## src/rtl/prog_mem_loader.sv

```systemverilog
// prog_mem_loader: writer side of the PicoBlaze program-memory port.
// Assembles framed bytes (SYNC, LEN_HI, LEN_LO, N x 3-byte words) into
// 18-bit instructions, writes them to program memory and holds the CPU
// in reset until the image is complete.
// Optional feature macro: LOADER_CHECKSUM_EN (trailing mod-256 checksum byte).
module prog_mem_loader #(
  parameter logic [7:0]  SYNC_BYTE      = 8'hA5,
  parameter logic [9:0]  BASE_ADDR      = 10'd0,
  parameter logic [23:0] TIMEOUT_CYCLES = 24'd5000000
) (
  input  logic        clk,
  input  logic        rst,
  input  logic [7:0]  rx_data,
  input  logic        rx_valid,
  output logic        mem_port_wr,
  output logic [9:0]  mem_port_addr,
  output logic [17:0] mem_port_data,
  output logic        cpu_rst,
  output logic        busy,
  output logic        done,
  output logic        err
);

  localparam logic [2:0] ST_IDLE   = 3'd0;
  localparam logic [2:0] ST_LEN_HI = 3'd1;
  localparam logic [2:0] ST_LEN_LO = 3'd2;
  localparam logic [2:0] ST_W0     = 3'd3;
  localparam logic [2:0] ST_W1     = 3'd4;
  localparam logic [2:0] ST_W2     = 3'd5;
`ifdef LOADER_CHECKSUM_EN
  localparam logic [2:0] ST_CSUM   = 3'd6;
`endif
  localparam logic [2:0] ST_ERR    = 3'd7;

  logic [2:0]  state;
  logic [1:0]  b0_hi;
  logic [7:0]  b1;
  logic [9:0]  len;       // word count minus one
  logic [9:0]  word_idx;
  logic [23:0] tmo_cnt;
  logic        active;
  logic        tmo_hit;
  logic        is_sync;
`ifdef LOADER_CHECKSUM_EN
  logic [7:0]  csum;
`else
  logic        finish_pend;
`endif

  assign active  = (state != ST_IDLE) && (state != ST_ERR);
  assign is_sync = rx_valid && (rx_data == SYNC_BYTE);
  // The idle counter sits one below the limit on the last allowed quiet cycle.
  assign tmo_hit = active && !rx_valid && (tmo_cnt == TIMEOUT_CYCLES - 24'd1);

  // Idle-gap counter: cleared by any byte or outside a frame, counts otherwise.
  always_ff @(posedge clk or posedge rst) begin
    if (rst) begin
      tmo_cnt <= 24'd0;
    end else if (rx_valid || !active) begin
      tmo_cnt <= 24'd0;
    end else begin
      tmo_cnt <= tmo_cnt + 24'd1;
    end
  end

  // Frame parser, word assembly, memory write strobe and status outputs.
  always_ff @(posedge clk or posedge rst) begin
    if (rst) begin
      state         <= ST_IDLE;
      b0_hi         <= 2'd0;
      b1            <= 8'd0;
      len           <= 10'd0;
      word_idx      <= 10'd0;
      mem_port_wr   <= 1'b0;
      mem_port_addr <= 10'd0;
      mem_port_data <= 18'd0;
      cpu_rst       <= 1'b0;
      busy          <= 1'b0;
      done          <= 1'b0;
      err           <= 1'b0;
`ifdef LOADER_CHECKSUM_EN
      csum          <= 8'd0;
`else
      finish_pend   <= 1'b0;
`endif
    end else begin
      mem_port_wr <= 1'b0;
      done        <= 1'b0;
`ifndef LOADER_CHECKSUM_EN
      // Finish lands one cycle after the final write strobe.
      finish_pend <= 1'b0;
      if (finish_pend) begin
        done    <= 1'b1;
        busy    <= 1'b0;
        cpu_rst <= 1'b0;
      end
`endif
`ifdef LOADER_CHECKSUM_EN
      if (rx_valid && (state == ST_LEN_HI || state == ST_LEN_LO ||
                       state == ST_W0 || state == ST_W1 || state == ST_W2)) begin
        csum <= csum + rx_data;
      end
`endif
      if (tmo_hit) begin
        state <= ST_ERR;
        err   <= 1'b1;
        busy  <= 1'b0;
      end else begin
        case (state)
          ST_IDLE, ST_ERR: begin
            if (is_sync) begin
              state    <= ST_LEN_HI;
              busy     <= 1'b1;
              cpu_rst  <= 1'b1;
              err      <= 1'b0;
              word_idx <= 10'd0;
`ifdef LOADER_CHECKSUM_EN
              csum     <= 8'd0;
`endif
            end
          end
          ST_LEN_HI: begin
            if (rx_valid) begin
              if (rx_data[7:2] != 6'd0) begin
                state <= ST_ERR;
                err   <= 1'b1;
                busy  <= 1'b0;
              end else begin
                len[9:8] <= rx_data[1:0];
                state    <= ST_LEN_LO;
              end
            end
          end
          ST_LEN_LO: begin
            if (rx_valid) begin
              len[7:0] <= rx_data;
              state    <= ST_W0;
            end
          end
          ST_W0: begin
            if (rx_valid) begin
              if (rx_data[7:2] != 6'd0) begin
                state <= ST_ERR;
                err   <= 1'b1;
                busy  <= 1'b0;
              end else begin
                b0_hi <= rx_data[1:0];
                state <= ST_W1;
              end
            end
          end
          ST_W1: begin
            if (rx_valid) begin
              b1    <= rx_data;
              state <= ST_W2;
            end
          end
          ST_W2: begin
            if (rx_valid) begin
              mem_port_wr   <= 1'b1;
              mem_port_data <= {b0_hi, b1, rx_data};
              mem_port_addr <= BASE_ADDR + word_idx;
              word_idx      <= word_idx + 10'd1;
              if (word_idx == len) begin
`ifdef LOADER_CHECKSUM_EN
                state       <= ST_CSUM;
`else
                state       <= ST_IDLE;
                finish_pend <= 1'b1;
`endif
              end else begin
                state <= ST_W0;
              end
            end
          end
`ifdef LOADER_CHECKSUM_EN
          ST_CSUM: begin
            if (rx_valid) begin
              busy <= 1'b0;
              if (rx_data == csum) begin
                state   <= ST_IDLE;
                done    <= 1'b1;
                cpu_rst <= 1'b0;
              end else begin
                state <= ST_ERR;
                err   <= 1'b1;
              end
            end
          end
`endif
          default: state <= ST_IDLE;
        endcase
      end
    end
  end

endmodule

```

## config.mk

```make
export PLATFORM = ihp-sg13g2
export DESIGN_NAME = prog_mem_loader
export DESIGN_NICKNAME = d
export VERILOG_FILES = /design/src/rtl/prog_mem_loader.sv
export SDC_FILE = /design/constraint.sdc
export NUM_CORES = 1
export LEC_CHECK = 0
export BUFFER_PORTS_ARGS = -buffer_cell sg13g2_buf_2
export CAP_MARGIN = 10
export CELL_PAD_IN_SITES_DETAIL_PLACEMENT = 1
export CELL_PAD_IN_SITES_GLOBAL_PLACEMENT = 1
export CORE_ASPECT_RATIO = 1.4
export CORE_MARGIN = 25
export CORE_UTILIZATION = 48
export DETAILED_ROUTE_END_ITERATION = 8
export HOLD_SLACK_MARGIN = 0.03
export PLACE_DENSITY_LB_ADDON = 0.1
export SYNTH_ARGS = -nofsm -noshare
export SYNTH_HDL_FRONTEND = slang
export SYNTH_SLANG_ARGS = --single-unit
```

## constraint.sdc

```tcl
create_clock -name clk -period 2.7 [get_ports clk]
set_input_delay 0.405 -clock clk [delete_from_list [all_inputs] [get_ports clk]]
set_output_delay 0.405 -clock clk [all_outputs]
set_load 0.01 [all_outputs]
```

==> results of run 1 <==
worst paths after layout:
| path | startpoint | endpoint | cells past startpoint |
|---|---|---|---|
| max | tmo_cnt[2]$_DFF_PP0_ | tmo_cnt[23]$_DFF_PP0_ | 6 |
| min | finish_pend$_DFF_PP0_ | done$_DFF_PP0_ | 0 |
| max reg2reg | tmo_cnt[2]$_DFF_PP0_ | tmo_cnt[23]$_DFF_PP0_ | 6 |
| min reg2reg | finish_pend$_DFF_PP0_ | done$_DFF_PP0_ | 0 |
| max in group asynchronous | rst | tmo_cnt[17]$_DFF_PP0_ | 5 |
| min in group asynchronous | rst | mem_port_data[10]$_DFFE_PP0P_ | 3 |
worst max-delay path, cell delays in order (launching register included):
cell      delay, ns
dfrbpq_1       0.21
and4_2         0.23
nand4_1        0.32
nor4_2         0.44
nand4_1        0.23
xor2_1         0.15
nor2_2         0.05
registers in the layout, summed over array words and instances, names as in the netlist:
| register | flops |
|---|---|
| tmo_cnt | 24 |
| mem_port_data | 18 |
| len | 10 |
| mem_port_addr | 10 |
| word_idx | 10 |
| b1 | 8 |
| state | 3 |
| b0_hi | 2 |
| busy | 1 |
| cpu_rst | 1 |
| done | 1 |
| err | 1 |
| finish_pend | 1 |
| mem_port_wr | 1 |
layout by cell type (no fill, tap or decap):
cell type	n
mux2_1	47
xor2_1	25
or3_1	1
nand3b_1	1
xnor2_1	17
nand2b_1	9
nor2_2	3
nor2b_1	5
buf_2	43
buf_8	1
a21o_1	4
nor4_2	1
buf_1	27
inv_1	17
dfrbpq_1	91
and4_1	1
a21oi_1	7
nor3_1	8
and2_1	6
and4_2	1
or4_1	1
buf_16	16
nand2_1	13
o21ai_1	7
or2_1	2
nand3_1	9
nand4_1	13
nor2_1	41
a22oi_1	2
and3_1	5
nor4_1	7
a221oi_1	2
final cells by class:
cell class	instances	area (um2)
fill	880	6300
sequential	91	4460
clock inverter	5	27.2
inverter	12	65.3
timing repair buffer	70	586
clock buffer	17	749
multi-input combinational	238	2840
metrics by stage:
step | util | worst slack [ns] | cells
3_3_place_gp | 0.529 | 0.948 | 411
2_1_floorplan | - | 0.516 | 355
6_report | 0.581 | 0.952 | 433
3_5_place_dp | 0.529 | 0.907 | 411
4_1_cts | 0.581 | 0.911 | 433
5_1_grt | 0.581 | 0.759 | 433
power groups by stage:
stage          Clock, mW  Sequential (mW)  Combinational, mW
2_1_floorplan          0             2.45              0.471
3_3_place_gp           0             2.46              0.733
3_5_place_dp           0             2.47              0.749
4_1_cts             1.32             2.45              0.756
5_1_grt             1.37             2.48              0.826
6_report            1.29             2.45              0.745
cells by family (layout without fill, tap and decap cells):
family / Yosys count / count (layout)
buf+inv: 26 / 104
simple gates: 127 / 127
compound gates: 22 / 22
mux: 47 / 47
xor+xnor: 42 / 42
flops: 91 / 91
layer usage:
layer,GRT usage,vias up
Metal5,0,-
Metal4,0.00148,0
Metal3,0.0817,55
Metal2,0.177,1266
Metal1,-,1453
==> flow_summary.rst, run 1 <==
.. list-table::
   :header-rows: 1

   * - Metric
     - Value
   * - Clock skew after layout
     - 0.00895 ns
   * - Number of distinct library cell variants in the gate-level netlist after synthesis
     - 30
   * - Standard cell area after detailed placement
     - 7950 um2
   * - Post-cts sizing count
     - 0
   * - Final critical delay including setup and external delays
     - 1.75 ns
   * - HPWL after detailed placement
     - 10.1 mm
   * - Share of the clock period used by the worst path after layout
     - 0.647
   * - Most frequent cell after synthesis
     - dfrbpq_1
   * - Worst path arrival time
     - 1.93 ns
   * - Power per cell area
     - 514 nW/um2
   * - Std-Cell Rows
     - 38
   * - Clock root buffer
     - buf_8
   * - Post-synthesis instance total
     - 355
   * - Post-detailed-route wirelength per cell
     - 30.6 um
   * - Final total negative setup slack
     - 0 ns
   * - Layout Nets
     - 441
   * - Post-synth top area share
     - 0.597
   * - Cell types with the highest counts after synthesis
     - dfrbpq_1, mux2_1, nor2_1
   * - Overall fraction of global-route tracks in use
     - 0.0622
   * - Run status
     - finished, violations left
   * - Kind of start point of the critical path
     - flop
   * - Net Switching
     - 915 uW
   * - PnR Total Power
     - 4.48 mW
   * - Min-Delay Path Class
     - flop to flop
   * - Largest net degree at the start of global routing
     - 17
   * - TritonCTS clock tree
     - done
   * - Worst Path Class, Setup
     - flop to flop
   * - Slew Limit Headroom
     - 0.787
   * - Number of synthesized register bits
     - 91
   * - Share of total power in the clock network
     - 0.289
   * - P_leak
     - 416 nW
   * - Via count
     - 2,774
   * - Routed vias/inst
     - 6.41
   * - Remaining design rule violation count
     - 0
   * - Number of buffers inserted to repair setup after CTS
     - 0
   * - Count of synthesis-stage warnings from yosys
     - 1
   * - Multiplexer fraction of the synthesized cell area
     - 0.114
   * - DR top layer
     - Metal4
   * - Post-DRT Antenna Nets
     - 0
   * - Peak supply drop
     - 5850 uV
   * - Slew Viols, Final
     - 0
   * - Initial core utilization
     - 0.497
   * - Number of buffer cells added on primary ports
     - 43
   * - Mapped Area
     - 7470 um2
   * - Routability-driven placement congestion ratio
     - 0.506
   * - Diodes inserted
     - 0
   * - Share of synthesized area occupied by flip-flops and latches
     - 0.597
   * - Leading cell types by total area after synthesis
     - dfrbpq_1, mux2_1, xor2_1
   * - Slew at the pin closest to its max-slew limit
     - 0.534 ns
   * - Internal power
     - 3.57 mW
   * - Io pins
     - 44
   * - Hold buffer count at CTS
     - 0
   * - Total number of H-tree levels
     - 4
   * - Biggest area consumer among synthesized cells
     - dfrbpq_1
   * - Worst-Skew Late Latency
     - 0.30 ns
   * - Area growth syn-to-layout
     - 16.9%
   * - Total count of hold-check failures in the final report
     - 0
   * - Placeable core area
     - 15,000 um2
   * - Worst Path Required
     - 2.88 ns
   * - Num CTS Buffers
     - 17
   * - Number of clock sinks
     - 91
   * - Pins over their fanout limit
     - 1
   * - Failing checks
     - max-fanout violations
   * - Tap Count
     - 0
   * - Most used flip-flop cell after synthesis
     - dfrbpq_1
   * - Via count of the first global-routing pass
     - 2,964
   * - CP max FO
     - 8
   * - Element type at the critical path end
     - flop
   * - Global-route wire length before repair
     - 20.8 mm
   * - Total nets after synthesis
     - 366
   * - Share of final-layout standard cells stronger than drive strength 1
     - 0.150
   * - CTS max path bufs
     - 2
   * - Height of the die
     - 198 um
   * - Metal3 WL post-DR
     - 4.73 mm
   * - Finish-stage setup viols
     - 0
   * - Maximum capacitance violations
     - 0
   * - Compound-cell area share of the yosys netlist
     - 0.0306
   * - Remaining Overflow, GRT
     - 0
   * - Switching share of power
     - 0.204
   * - Final design instance area without fill
     - 8730 um2
   * - DRC violation total after the first TritonRoute iteration
     - 142
   * - Min Hold Slack
     - 0.216 ns
   * - Unrepaired setup endpoints after global routing
     - false
   * - Initial antenna violation count
     - 0
   * - Reg-to-reg slack, setup
     - 0.95 ns
   * - Post-synthesis xor/xnor area fraction
     - 0.0816
   * - Largest family of logic cells by synthesized area
     - simple AND/OR/NAND/NOR gates
   * - First drt pass iteration count
     - 5
   * - Die Area
     - 30,700 um2
   * - Avg Synthesized Cell Area
     - 21.0 um2
   * - Metal2 Wirelength
     - 8.23 mm
   * - Timing-limited maximum frequency
     - 572 MHz
   * - Clock-pin slew reported for the worst setup and hold paths after clock tree synthesis
     - 0.03 ns
   * - Proportion of power drawn by flip-flops and latches
     - 0.545
   * - Simple-gate share of the synthesized area
     - 0.154
   * - Combinational group share of total power
     - 0.166
   * - Width of the die
     - 155 um
   * - Routed Wire Length
     - 13.2 mm
   * - Total length of routed Metal4 wires
     - 291 um
No activity file was read; power rests on OpenSTA's default activity.
==> inputs of run 2 (changes only) <==
Settings changed: ABC_AREA from default to 1, CORE_UTILIZATION 48 to 47.
Clock period 2.7 ns to 1.69 ns, I/O delays scaled along.
==> run 2 against run 1 <==
  * The run still ends with max-fanout violations unresolved
  * Register-to-register slack got worse by 0.90 ns
  * Sequential share of layout area down 0.88 points
  * Total power increased by 60%
  * Final area rose by 2.0%
  * Synthesized cell count rose by 19%
  * Clock skew increased by 0.0040 ns
  * Synthesized area decreased by 2.3%
  * Clock-buffer cell count unchanged
  * Wire length rose by 9.8%
  * Critical path type unchanged
  * Largest cell class unchanged
==> flow_summary.rst, run 2 <==
.. list-table::
   :header-rows: 1

   * - Metric
     - Value
   * - Leading cell types by total area after synthesis
     - dfrbpq_1, nor2_1, inv_1
   * - Clock skew after layout
     - 0.0130 ns
   * - Total length of routed Metal4 wires
     - 228 um
   * - Io pins
     - 44
   * - Remaining design rule violation count
     - 0
   * - Routability-driven placement congestion ratio
     - 0.514
   * - Final critical delay including setup and external delays
     - 1.64 ns
   * - Via count of the first global-routing pass
     - 3,367
   * - Total nets after synthesis
     - 433
   * - Slew at the pin closest to its max-slew limit
     - 0.306 ns
   * - Run status
     - finished, violations left
   * - Reg-to-reg slack, setup
     - 0.05 ns
   * - Area growth syn-to-layout
     - 22.0%
   * - Number of placed instances, taps included
     - 501
   * - Share of final-layout standard cells stronger than drive strength 1
     - 0.181
   * - Pre-CTS setup slack
     - -0.0386 ns
   * - Non-filler instance count after layout
     - 541
   * - Total number of H-tree levels
     - 4
   * - Finish-stage setup viols
     - 0
   * - Maximum capacitance violations
     - 0
   * - First drt pass iteration count
     - 4
   * - Worst Path Class, Setup
     - flop to flop
   * - Post-synthesis instance total
     - 422
   * - Registers with the most flip-flops
     - tmo_cnt x24, mem_port_data x18
   * - Number of synthesized register bits
     - 91
   * - Standard cell area after detailed placement
     - 7940 um2
   * - Leading cell types in the layout, fill and taps excluded
     - dfrbpq_1, nor2_1, buf_1
   * - Failing checks
     - max-fanout violations
   * - Routed Wire Length
     - 14.5 mm
   * - Min-Delay Path Class
     - input port to flop
   * - Width of the die
     - 155 um
   * - Post-synth top area share
     - 0.611
   * - Most frequent cell after synthesis
     - dfrbpq_1
   * - Highest cell delay on the worst timing path
     - 0.19 ns
   * - Metal3 WL post-DR
     - 5.34 mm
   * - Element type at the critical path end
     - flop
   * - Via count
     - 3,270
   * - Timing-limited maximum frequency
     - 609 MHz
   * - Combined buffer and inverter count along the critical path
     - 1
   * - Unrepaired setup endpoints after global routing
     - true
   * - Worst-Skew Late Latency
     - 0.30 ns
   * - TritonCTS clock tree
     - done
   * - Initial antenna violation count
     - 0
   * - Post-layout util
     - 0.592
   * - Post-detailed-route wirelength per cell
     - 26.9 um
   * - Number of distinct library cell variants in the gate-level netlist after synthesis
     - 30
   * - PnR Total Power
     - 7.19 mW
   * - Routed vias/inst
     - 6.04
   * - Worst path arrival time
     - 1.82 ns
   * - Power per cell area
     - 807 nW/um2
   * - Largest register by flop count
     - tmo_cnt
   * - Number of buffer cells added on primary ports
     - 43
   * - CTS max path bufs
     - 2
   * - Final total negative setup slack
     - 0 ns
   * - Height of the die
     - 197 um
   * - Slowest CP cell
     - dfrbpq_2
   * - Pins over their fanout limit
     - 1
   * - Post-DRT Antenna Nets
     - 0
   * - Global-route wire length before repair
     - 22.7 mm
   * - Metal2 Wirelength
     - 8.97 mm
   * - Clock-pin slew reported for the worst setup and hold paths after clock tree synthesis
     - 0.03 ns
   * - Cell-by-cell listing of the critical path
     - nand2_2 -> nor3_2 -> nand4_1 -> buf_2 -> nor3_2 -> nand4_1 -> nor3_2 -> nand3_1 -> nor3_2 -> nand2_2 -> nand2b_2 -> nor2b_2
   * - Remaining Overflow, GRT
     - 0
   * - Die Area
     - 30,700 um2
   * - Initial core utilization
     - 0.486
   * - Num CTS Buffers
     - 17
   * - Slew Viols, Final
     - 0
   * - Peak supply drop
     - 15,600 uV
   * - Placeable core area
     - 15,000 um2
   * - Kind of start point of the critical path
     - flop
   * - Biggest area consumer among synthesized cells
     - dfrbpq_1
   * - Hold buffer count at CTS
     - 0
   * - Std-Cell Rows
     - 38
   * - DRC violation total after the first TritonRoute iteration
     - 131
   * - Flip-flop count of the largest register, all copies and words added
     - 24
   * - HPWL after detailed placement
     - 11.2 mm
   * - Most frequent standard cell in the layout excluding fill and tap cells
     - dfrbpq_1
   * - Share of synthesized area occupied by flip-flops and latches
     - 0.611
   * - Avg Synthesized Cell Area
     - 17.3 um2
   * - Largest net degree at the start of global routing
     - 17
   * - P_leak
     - 387 nW
   * - Mapped Area
     - 7300 um2
   * - Slew Limit Headroom
     - 0.878
   * - Number of clock sinks
     - 91
   * - Min Hold Slack
     - 0.191 ns
   * - Delay-heaviest family, CP
     - simple AND/OR/NAND/NOR gates
   * - Layout Nets
     - 549
   * - Most used flip-flop cell after synthesis
     - dfrbpq_1
   * - Clock root buffer
     - buf_8
   * - Final Worst Setup Slack
     - 0.0489 ns
   * - Total count of hold-check failures in the final report
     - 0
   * - Worst Path Required
     - 1.87 ns
   * - Most numerous cell on the critical path
     - nor3_2
   * - Count of synthesis-stage warnings from yosys
     - 1
   * - CP max FO
     - 4
   * - Tap Count
     - 0
   * - Diodes inserted
     - 0
   * - Cell types with the highest counts after synthesis
     - dfrbpq_1, nor2_1, inv_1
   * - Final design instance area without fill
     - 8900 um2
   * - Overall fraction of global-route tracks in use
     - 0.0672
   * - Share of the clock period used by the worst path after layout
     - 0.971
[run 2: cell count changes after synthesis, sizes merged, moves of 4 or more]
cell	change
inv	+45
mux2	-36
nand2	+33
nor2	+32
nor3	+28
o21ai	+21
xor2	-21
xnor2	-15
a21oi	+14
nand2b	-5
and3	-4
nand4	-4
[run 2: cells by family (layout without fill, tap and decap cells)]
family	after synthesis	in the layout	share of synthesized area
DFF	91	91	0.611
xor gates and xnor gates	6	6	0.0119
buffers and inverters	68	187	0.0562
muxes	11	11	0.0273
and+or+nand+nor	192	192	0.224
AOI/OAI and AO/OA	54	54	0.0696
[run 2: cell type report]
cell class	count	area, um2
clock inverters	5	27.2
inverters	57	319
flip-flops and latches	91	4470
repair buffers	108	869
clock buffers	17	749
multi-input cells	263	2470
fillers	963	6130
[run 2: worst paths after layout]
path / from / endpoint / depth (start not counted)
min: rx_data[3] / b1[3]$_DFFE_PP0P_ / 3
max: tmo_cnt[0]$_DFF_PP0_ / tmo_cnt[23]$_DFF_PP0_ / 12
max reg2reg: tmo_cnt[0]$_DFF_PP0_ / tmo_cnt[23]$_DFF_PP0_ / 12
min in group asynchronous: rst / tmo_cnt[6]$_DFF_PP0_ / 2
max in group asynchronous: rst / mem_port_addr[5]$_DFFE_PP0P_ / 4
min reg2reg: finish_pend$_DFF_PP0_ / done$_DFF_PP0_ / 0
[run 2: report_power, final]
group | total, mW | internal [mW] | switching [mW]
clock network | 2.07 | 1.42 | 0.643
logic | 1.16 | 0.516 | 0.645
registers | 3.96 | 3.72 | 0.237
[run 2: per-layer routing]
metal / global-route usage / part of all wire
Metal3: 0.0873 / 0.37
Metal2: 0.193 / 0.62
Metal5: 0 / 0
Metal4: 0 / 0.016
[run 2: timing repair]
item	CTS	global route
pin swaps	0	10
resized for setup	0	17
setup buffers	1	17
hold endpoints to repair	0	0
endpoints found under the setup margin	1	12
[run 2: worst min-delay path, stage by stage]
cell	delay (ns)
buf_2	0.06
inv_1	0.07
o21ai_1	0.07
==> inputs of run 3 (changes only) <==
Settings changed: ABC_AREA 1 to 0, CORE_UTILIZATION 47 to 48, PLACE_DENSITY_LB_ADDON 0.1 to 0.25.
==> run 3 against run 2 <==
  * The flow still finishes with violations (max-fanout violations)
  * Critical endpoint is now tmo_cnt[21]$_DFF_PP0_
  * Clock-buffer cell count did not move
  * Largest cell class unchanged
  * Non-clock buffer count down 31
  * Core utilization is 0.71 points lower
  * Sequential power shrank 1%
  * Clock skew decreased by 0.0068 ns
  * Final area is 1.2% lower
  * Via count fell by 14%
  * Critical path type unchanged
  * Flip-flop and latch count is the same
  * Fmax grew 11%
  * Register-to-register slack better by 0.16 ns
==> flow_summary.rst, run 3 (same netlist as run 1, synthesis figures left out) <==
.. list-table::
   :header-rows: 1

   * - Metric
     - Value
   * - Run status
     - finished, violations left
   * - Failing checks
     - max-fanout violations
   * - Slew at the pin closest to its max-slew limit
     - 0.368 ns
   * - Worst Path Class, Setup
     - flop to flop
   * - Clock root buffer
     - buf_8
   * - Via count
     - 2,823
   * - P_leak
     - 411 nW
   * - CP max FO
     - 8
   * - Largest register by flop count
     - tmo_cnt
   * - Slew Viols, Final
     - 0
   * - Global-route wire length before repair
     - 21.5 mm
   * - Clock skew after layout
     - 0.00620 ns
   * - Switching share of power
     - 0.205
   * - Routed vias/inst
     - 6.42
   * - Height of the die
     - 198 um
   * - Area growth syn-to-layout
     - 17.8%
   * - Post-DRT Antenna Nets
     - 0
   * - Largest net degree at the start of global routing
     - 17
   * - Combinational group share of total power
     - 0.167
   * - Worst-case hold path end point
     - b1[3]$_DFFE_PP0P_
   * - Peak supply drop
     - 10,300 uV
   * - Share of the clock period used by the worst path after layout
     - 0.874
   * - Final total negative setup slack
     - 0 ns
   * - Min-Delay Path Class
     - input port to flop
   * - Share of total power in the clock network
     - 0.289
   * - Tap Count
     - 0
   * - Total count of hold-check failures in the final report
     - 0
   * - Kind of start point of the critical path
     - flop
   * - Initial antenna violation count
     - 0
   * - Most frequent standard cell in the layout excluding fill and tap cells
     - dfrbpq_1
   * - Final-layout fill cell count
     - 885
   * - Slew Limit Headroom
     - 0.853
   * - Number of buffer cells added on primary ports
     - 43
   * - Hold Crit Start
     - rx_data[3]
   * - Proportion of power drawn by flip-flops and latches
     - 0.544
   * - Net Switching
     - 1.47 mW
   * - Number of buffers inserted to repair setup after CTS
     - 0
   * - Timing-limited maximum frequency
     - 677 MHz
   * - Capturing point of the worst reg2reg path
     - tmo_cnt[21]$_DFF_PP0_
   * - Pre-CTS setup slack
     - 0.122 ns
   * - Final critical delay including setup and external delays
     - 1.48 ns
   * - Unrepaired setup endpoints after global routing
     - false
   * - Hold buffer count at CTS
     - 0
   * - Remaining Overflow, GRT
     - 0
   * - Remaining design rule violation count
     - 0
   * - RR Startpoint
     - tmo_cnt[0]$_DFF_PP0_
   * - Worst Path Required
     - 1.85 ns
   * - Post-cts sizing count
     - 0
   * - Reg-to-reg slack, setup
     - 0.21 ns
   * - CTS max path bufs
     - 2
   * - Num CTS Buffers
     - 17
   * - Routability-driven placement congestion ratio
     - 0.513
   * - Initial core utilization
     - 0.497
   * - Flip-flop count of the largest register, all copies and words added
     - 24
   * - Power per cell area
     - 816 nW/um2
   * - Number of clock sinks
     - 91
   * - Layout Nets
     - 448
   * - Hold Crit Depth
     - 2
   * - Element type at the critical path end
     - flop
   * - Post-detailed-route wirelength per cell
     - 30.3 um
   * - Worst path arrival time
     - 1.64 ns
   * - Final Worst Setup Slack
     - 0.212 ns
   * - Routed Wire Length
     - 13.3 mm
   * - Placeable core area
     - 15,000 um2
   * - First drt pass iteration count
     - 4
   * - Io pins
     - 44
   * - TritonCTS clock tree
     - done
   * - Registers with the most flip-flops
     - tmo_cnt x24, mem_port_data x18
   * - HPWL after detailed placement
     - 10.3 mm
   * - Clock-pin slew reported for the worst setup and hold paths after clock tree synthesis
     - 0.03 ns
   * - Pins over their fanout limit
     - 1
   * - Total number of H-tree levels
     - 4
   * - Maximum capacitance violations
     - 0
   * - Worst-Skew Late Latency
     - 0.29 ns
   * - Die Area
     - 30,700 um2
   * - Leading cell types in the layout, fill and taps excluded
     - dfrbpq_1, mux2_1, buf_2
   * - Via count of the first global-routing pass
     - 3,013
   * - Std-Cell Rows
     - 38
   * - Finish-stage setup viols
     - 0
   * - Width of the die
     - 155 um
   * - Depth of the worst register-to-register path
     - 8
   * - DRC violation total after the first TritonRoute iteration
     - 180
   * - Share of final-layout standard cells stronger than drive strength 1
     - 0.161
   * - Overall fraction of global-route tracks in use
     - 0.0629
   * - Internal power
     - 5.71 mW
   * - Diodes inserted
     - 0
-- run 3: cell count changes in the layout (fill, tap and decap cells not counted), sizes merged, moves of 15 or more --
cell   change
xor2      +21
nand2     -33
nor3      -28
buf       -31
nor2      -32
inv       -45
o21ai     -21
mux2      +36
xnor2     +15
-- run 3: area by class of cell --
| type | count | area [um2] | share of cell area |
|---|---|---|---|
| clock buffers | 17 | 749 | 0.0852 |
| clock inverters | 5 | 27.2 | 0.00309 |
| inverters | 12 | 67.1 | 0.00763 |
| multi-input cells | 238 | 2840 | 0.323 |
| flip-flops and latches | 91 | 4460 | 0.507 |
| repair buffers | 77 | 651 | 0.0741 |
-- run 3: worst max-delay path by stage --
| stage | from | end | slack (ns) | depth (start not counted) |
|---|---|---|---|---|
| final | tmo_cnt[0]$_DFF_PP0_ | tmo_cnt[21]$_DFF_PP0_ | 0.21 | 8 |
| after CTS | tmo_cnt[0]$_DFF_PP0_ | tmo_cnt[21]$_DFF_PP0_ | 0.10 | 7 |
| after global placement | tmo_cnt[0]$_DFF_PP0_ | tmo_cnt[23]$_DFF_PP0_ | 0.14 | 7 |
| after detailed placement | tmo_cnt[0]$_DFF_PP0_ | tmo_cnt[21]$_DFF_PP0_ | 0.12 | 7 |
| after global routing | state[2]$_DFFE_PP0P_ | word_idx[7]$_DFFE_PP0P_ | 0.06 | 6 |
| after floorplan | tmo_cnt[0]$_DFF_PP0_ | tmo_cnt[23]$_DFF_PP0_ | 0.27 | 6 |
-- run 3: through the flow --
step                instances  hold slack, ns   util  area [um2]  power (mW)
global placement          417           0.216  0.533        8010        5.10
global route              440           0.148  0.585        8800        7.46
CTS                       439           0.152  0.584        8780        7.22
floorplan                 355           0.201      -        7470        4.66
detailed placement        417           0.213  0.533        8010        5.14
finish                    440           0.173  0.585        8800        7.18
-- run 3: power by group through the flow --
| stage | clock (mW) | combinational (mW) | sequential, mW |
|---|---|---|---|
| 5_1_grt | 2.18 | 1.33 | 3.96 |
| 6_report | 2.07 | 1.20 | 3.91 |
| 3_5_place_dp | 0 | 1.20 | 3.94 |
| 3_3_place_gp | 0 | 1.18 | 3.92 |
| 4_1_cts | 2.10 | 1.21 | 3.91 |
| 2_1_floorplan | 0 | 0.753 | 3.90 |
-- run 3: critical path, cell delays in order (launching register included) --
cell	delay, ns
dfrbpq_1	0.22
and4_2	0.21
nand4_1	0.11
buf_4	0.12
nor4_2	0.12
buf_1	0.21
nand4_1	0.17
xnor2_1	0.12
nor2_1	0.06
-- run 3: per-layer routing --
metal,up-vias,wire length [um],track usage
Metal1,1463,-,-
Metal2,1331,8350,0.184
Metal3,29,4780,0.0790
Metal4,0,204,0.00103
Metal5,-,0,0
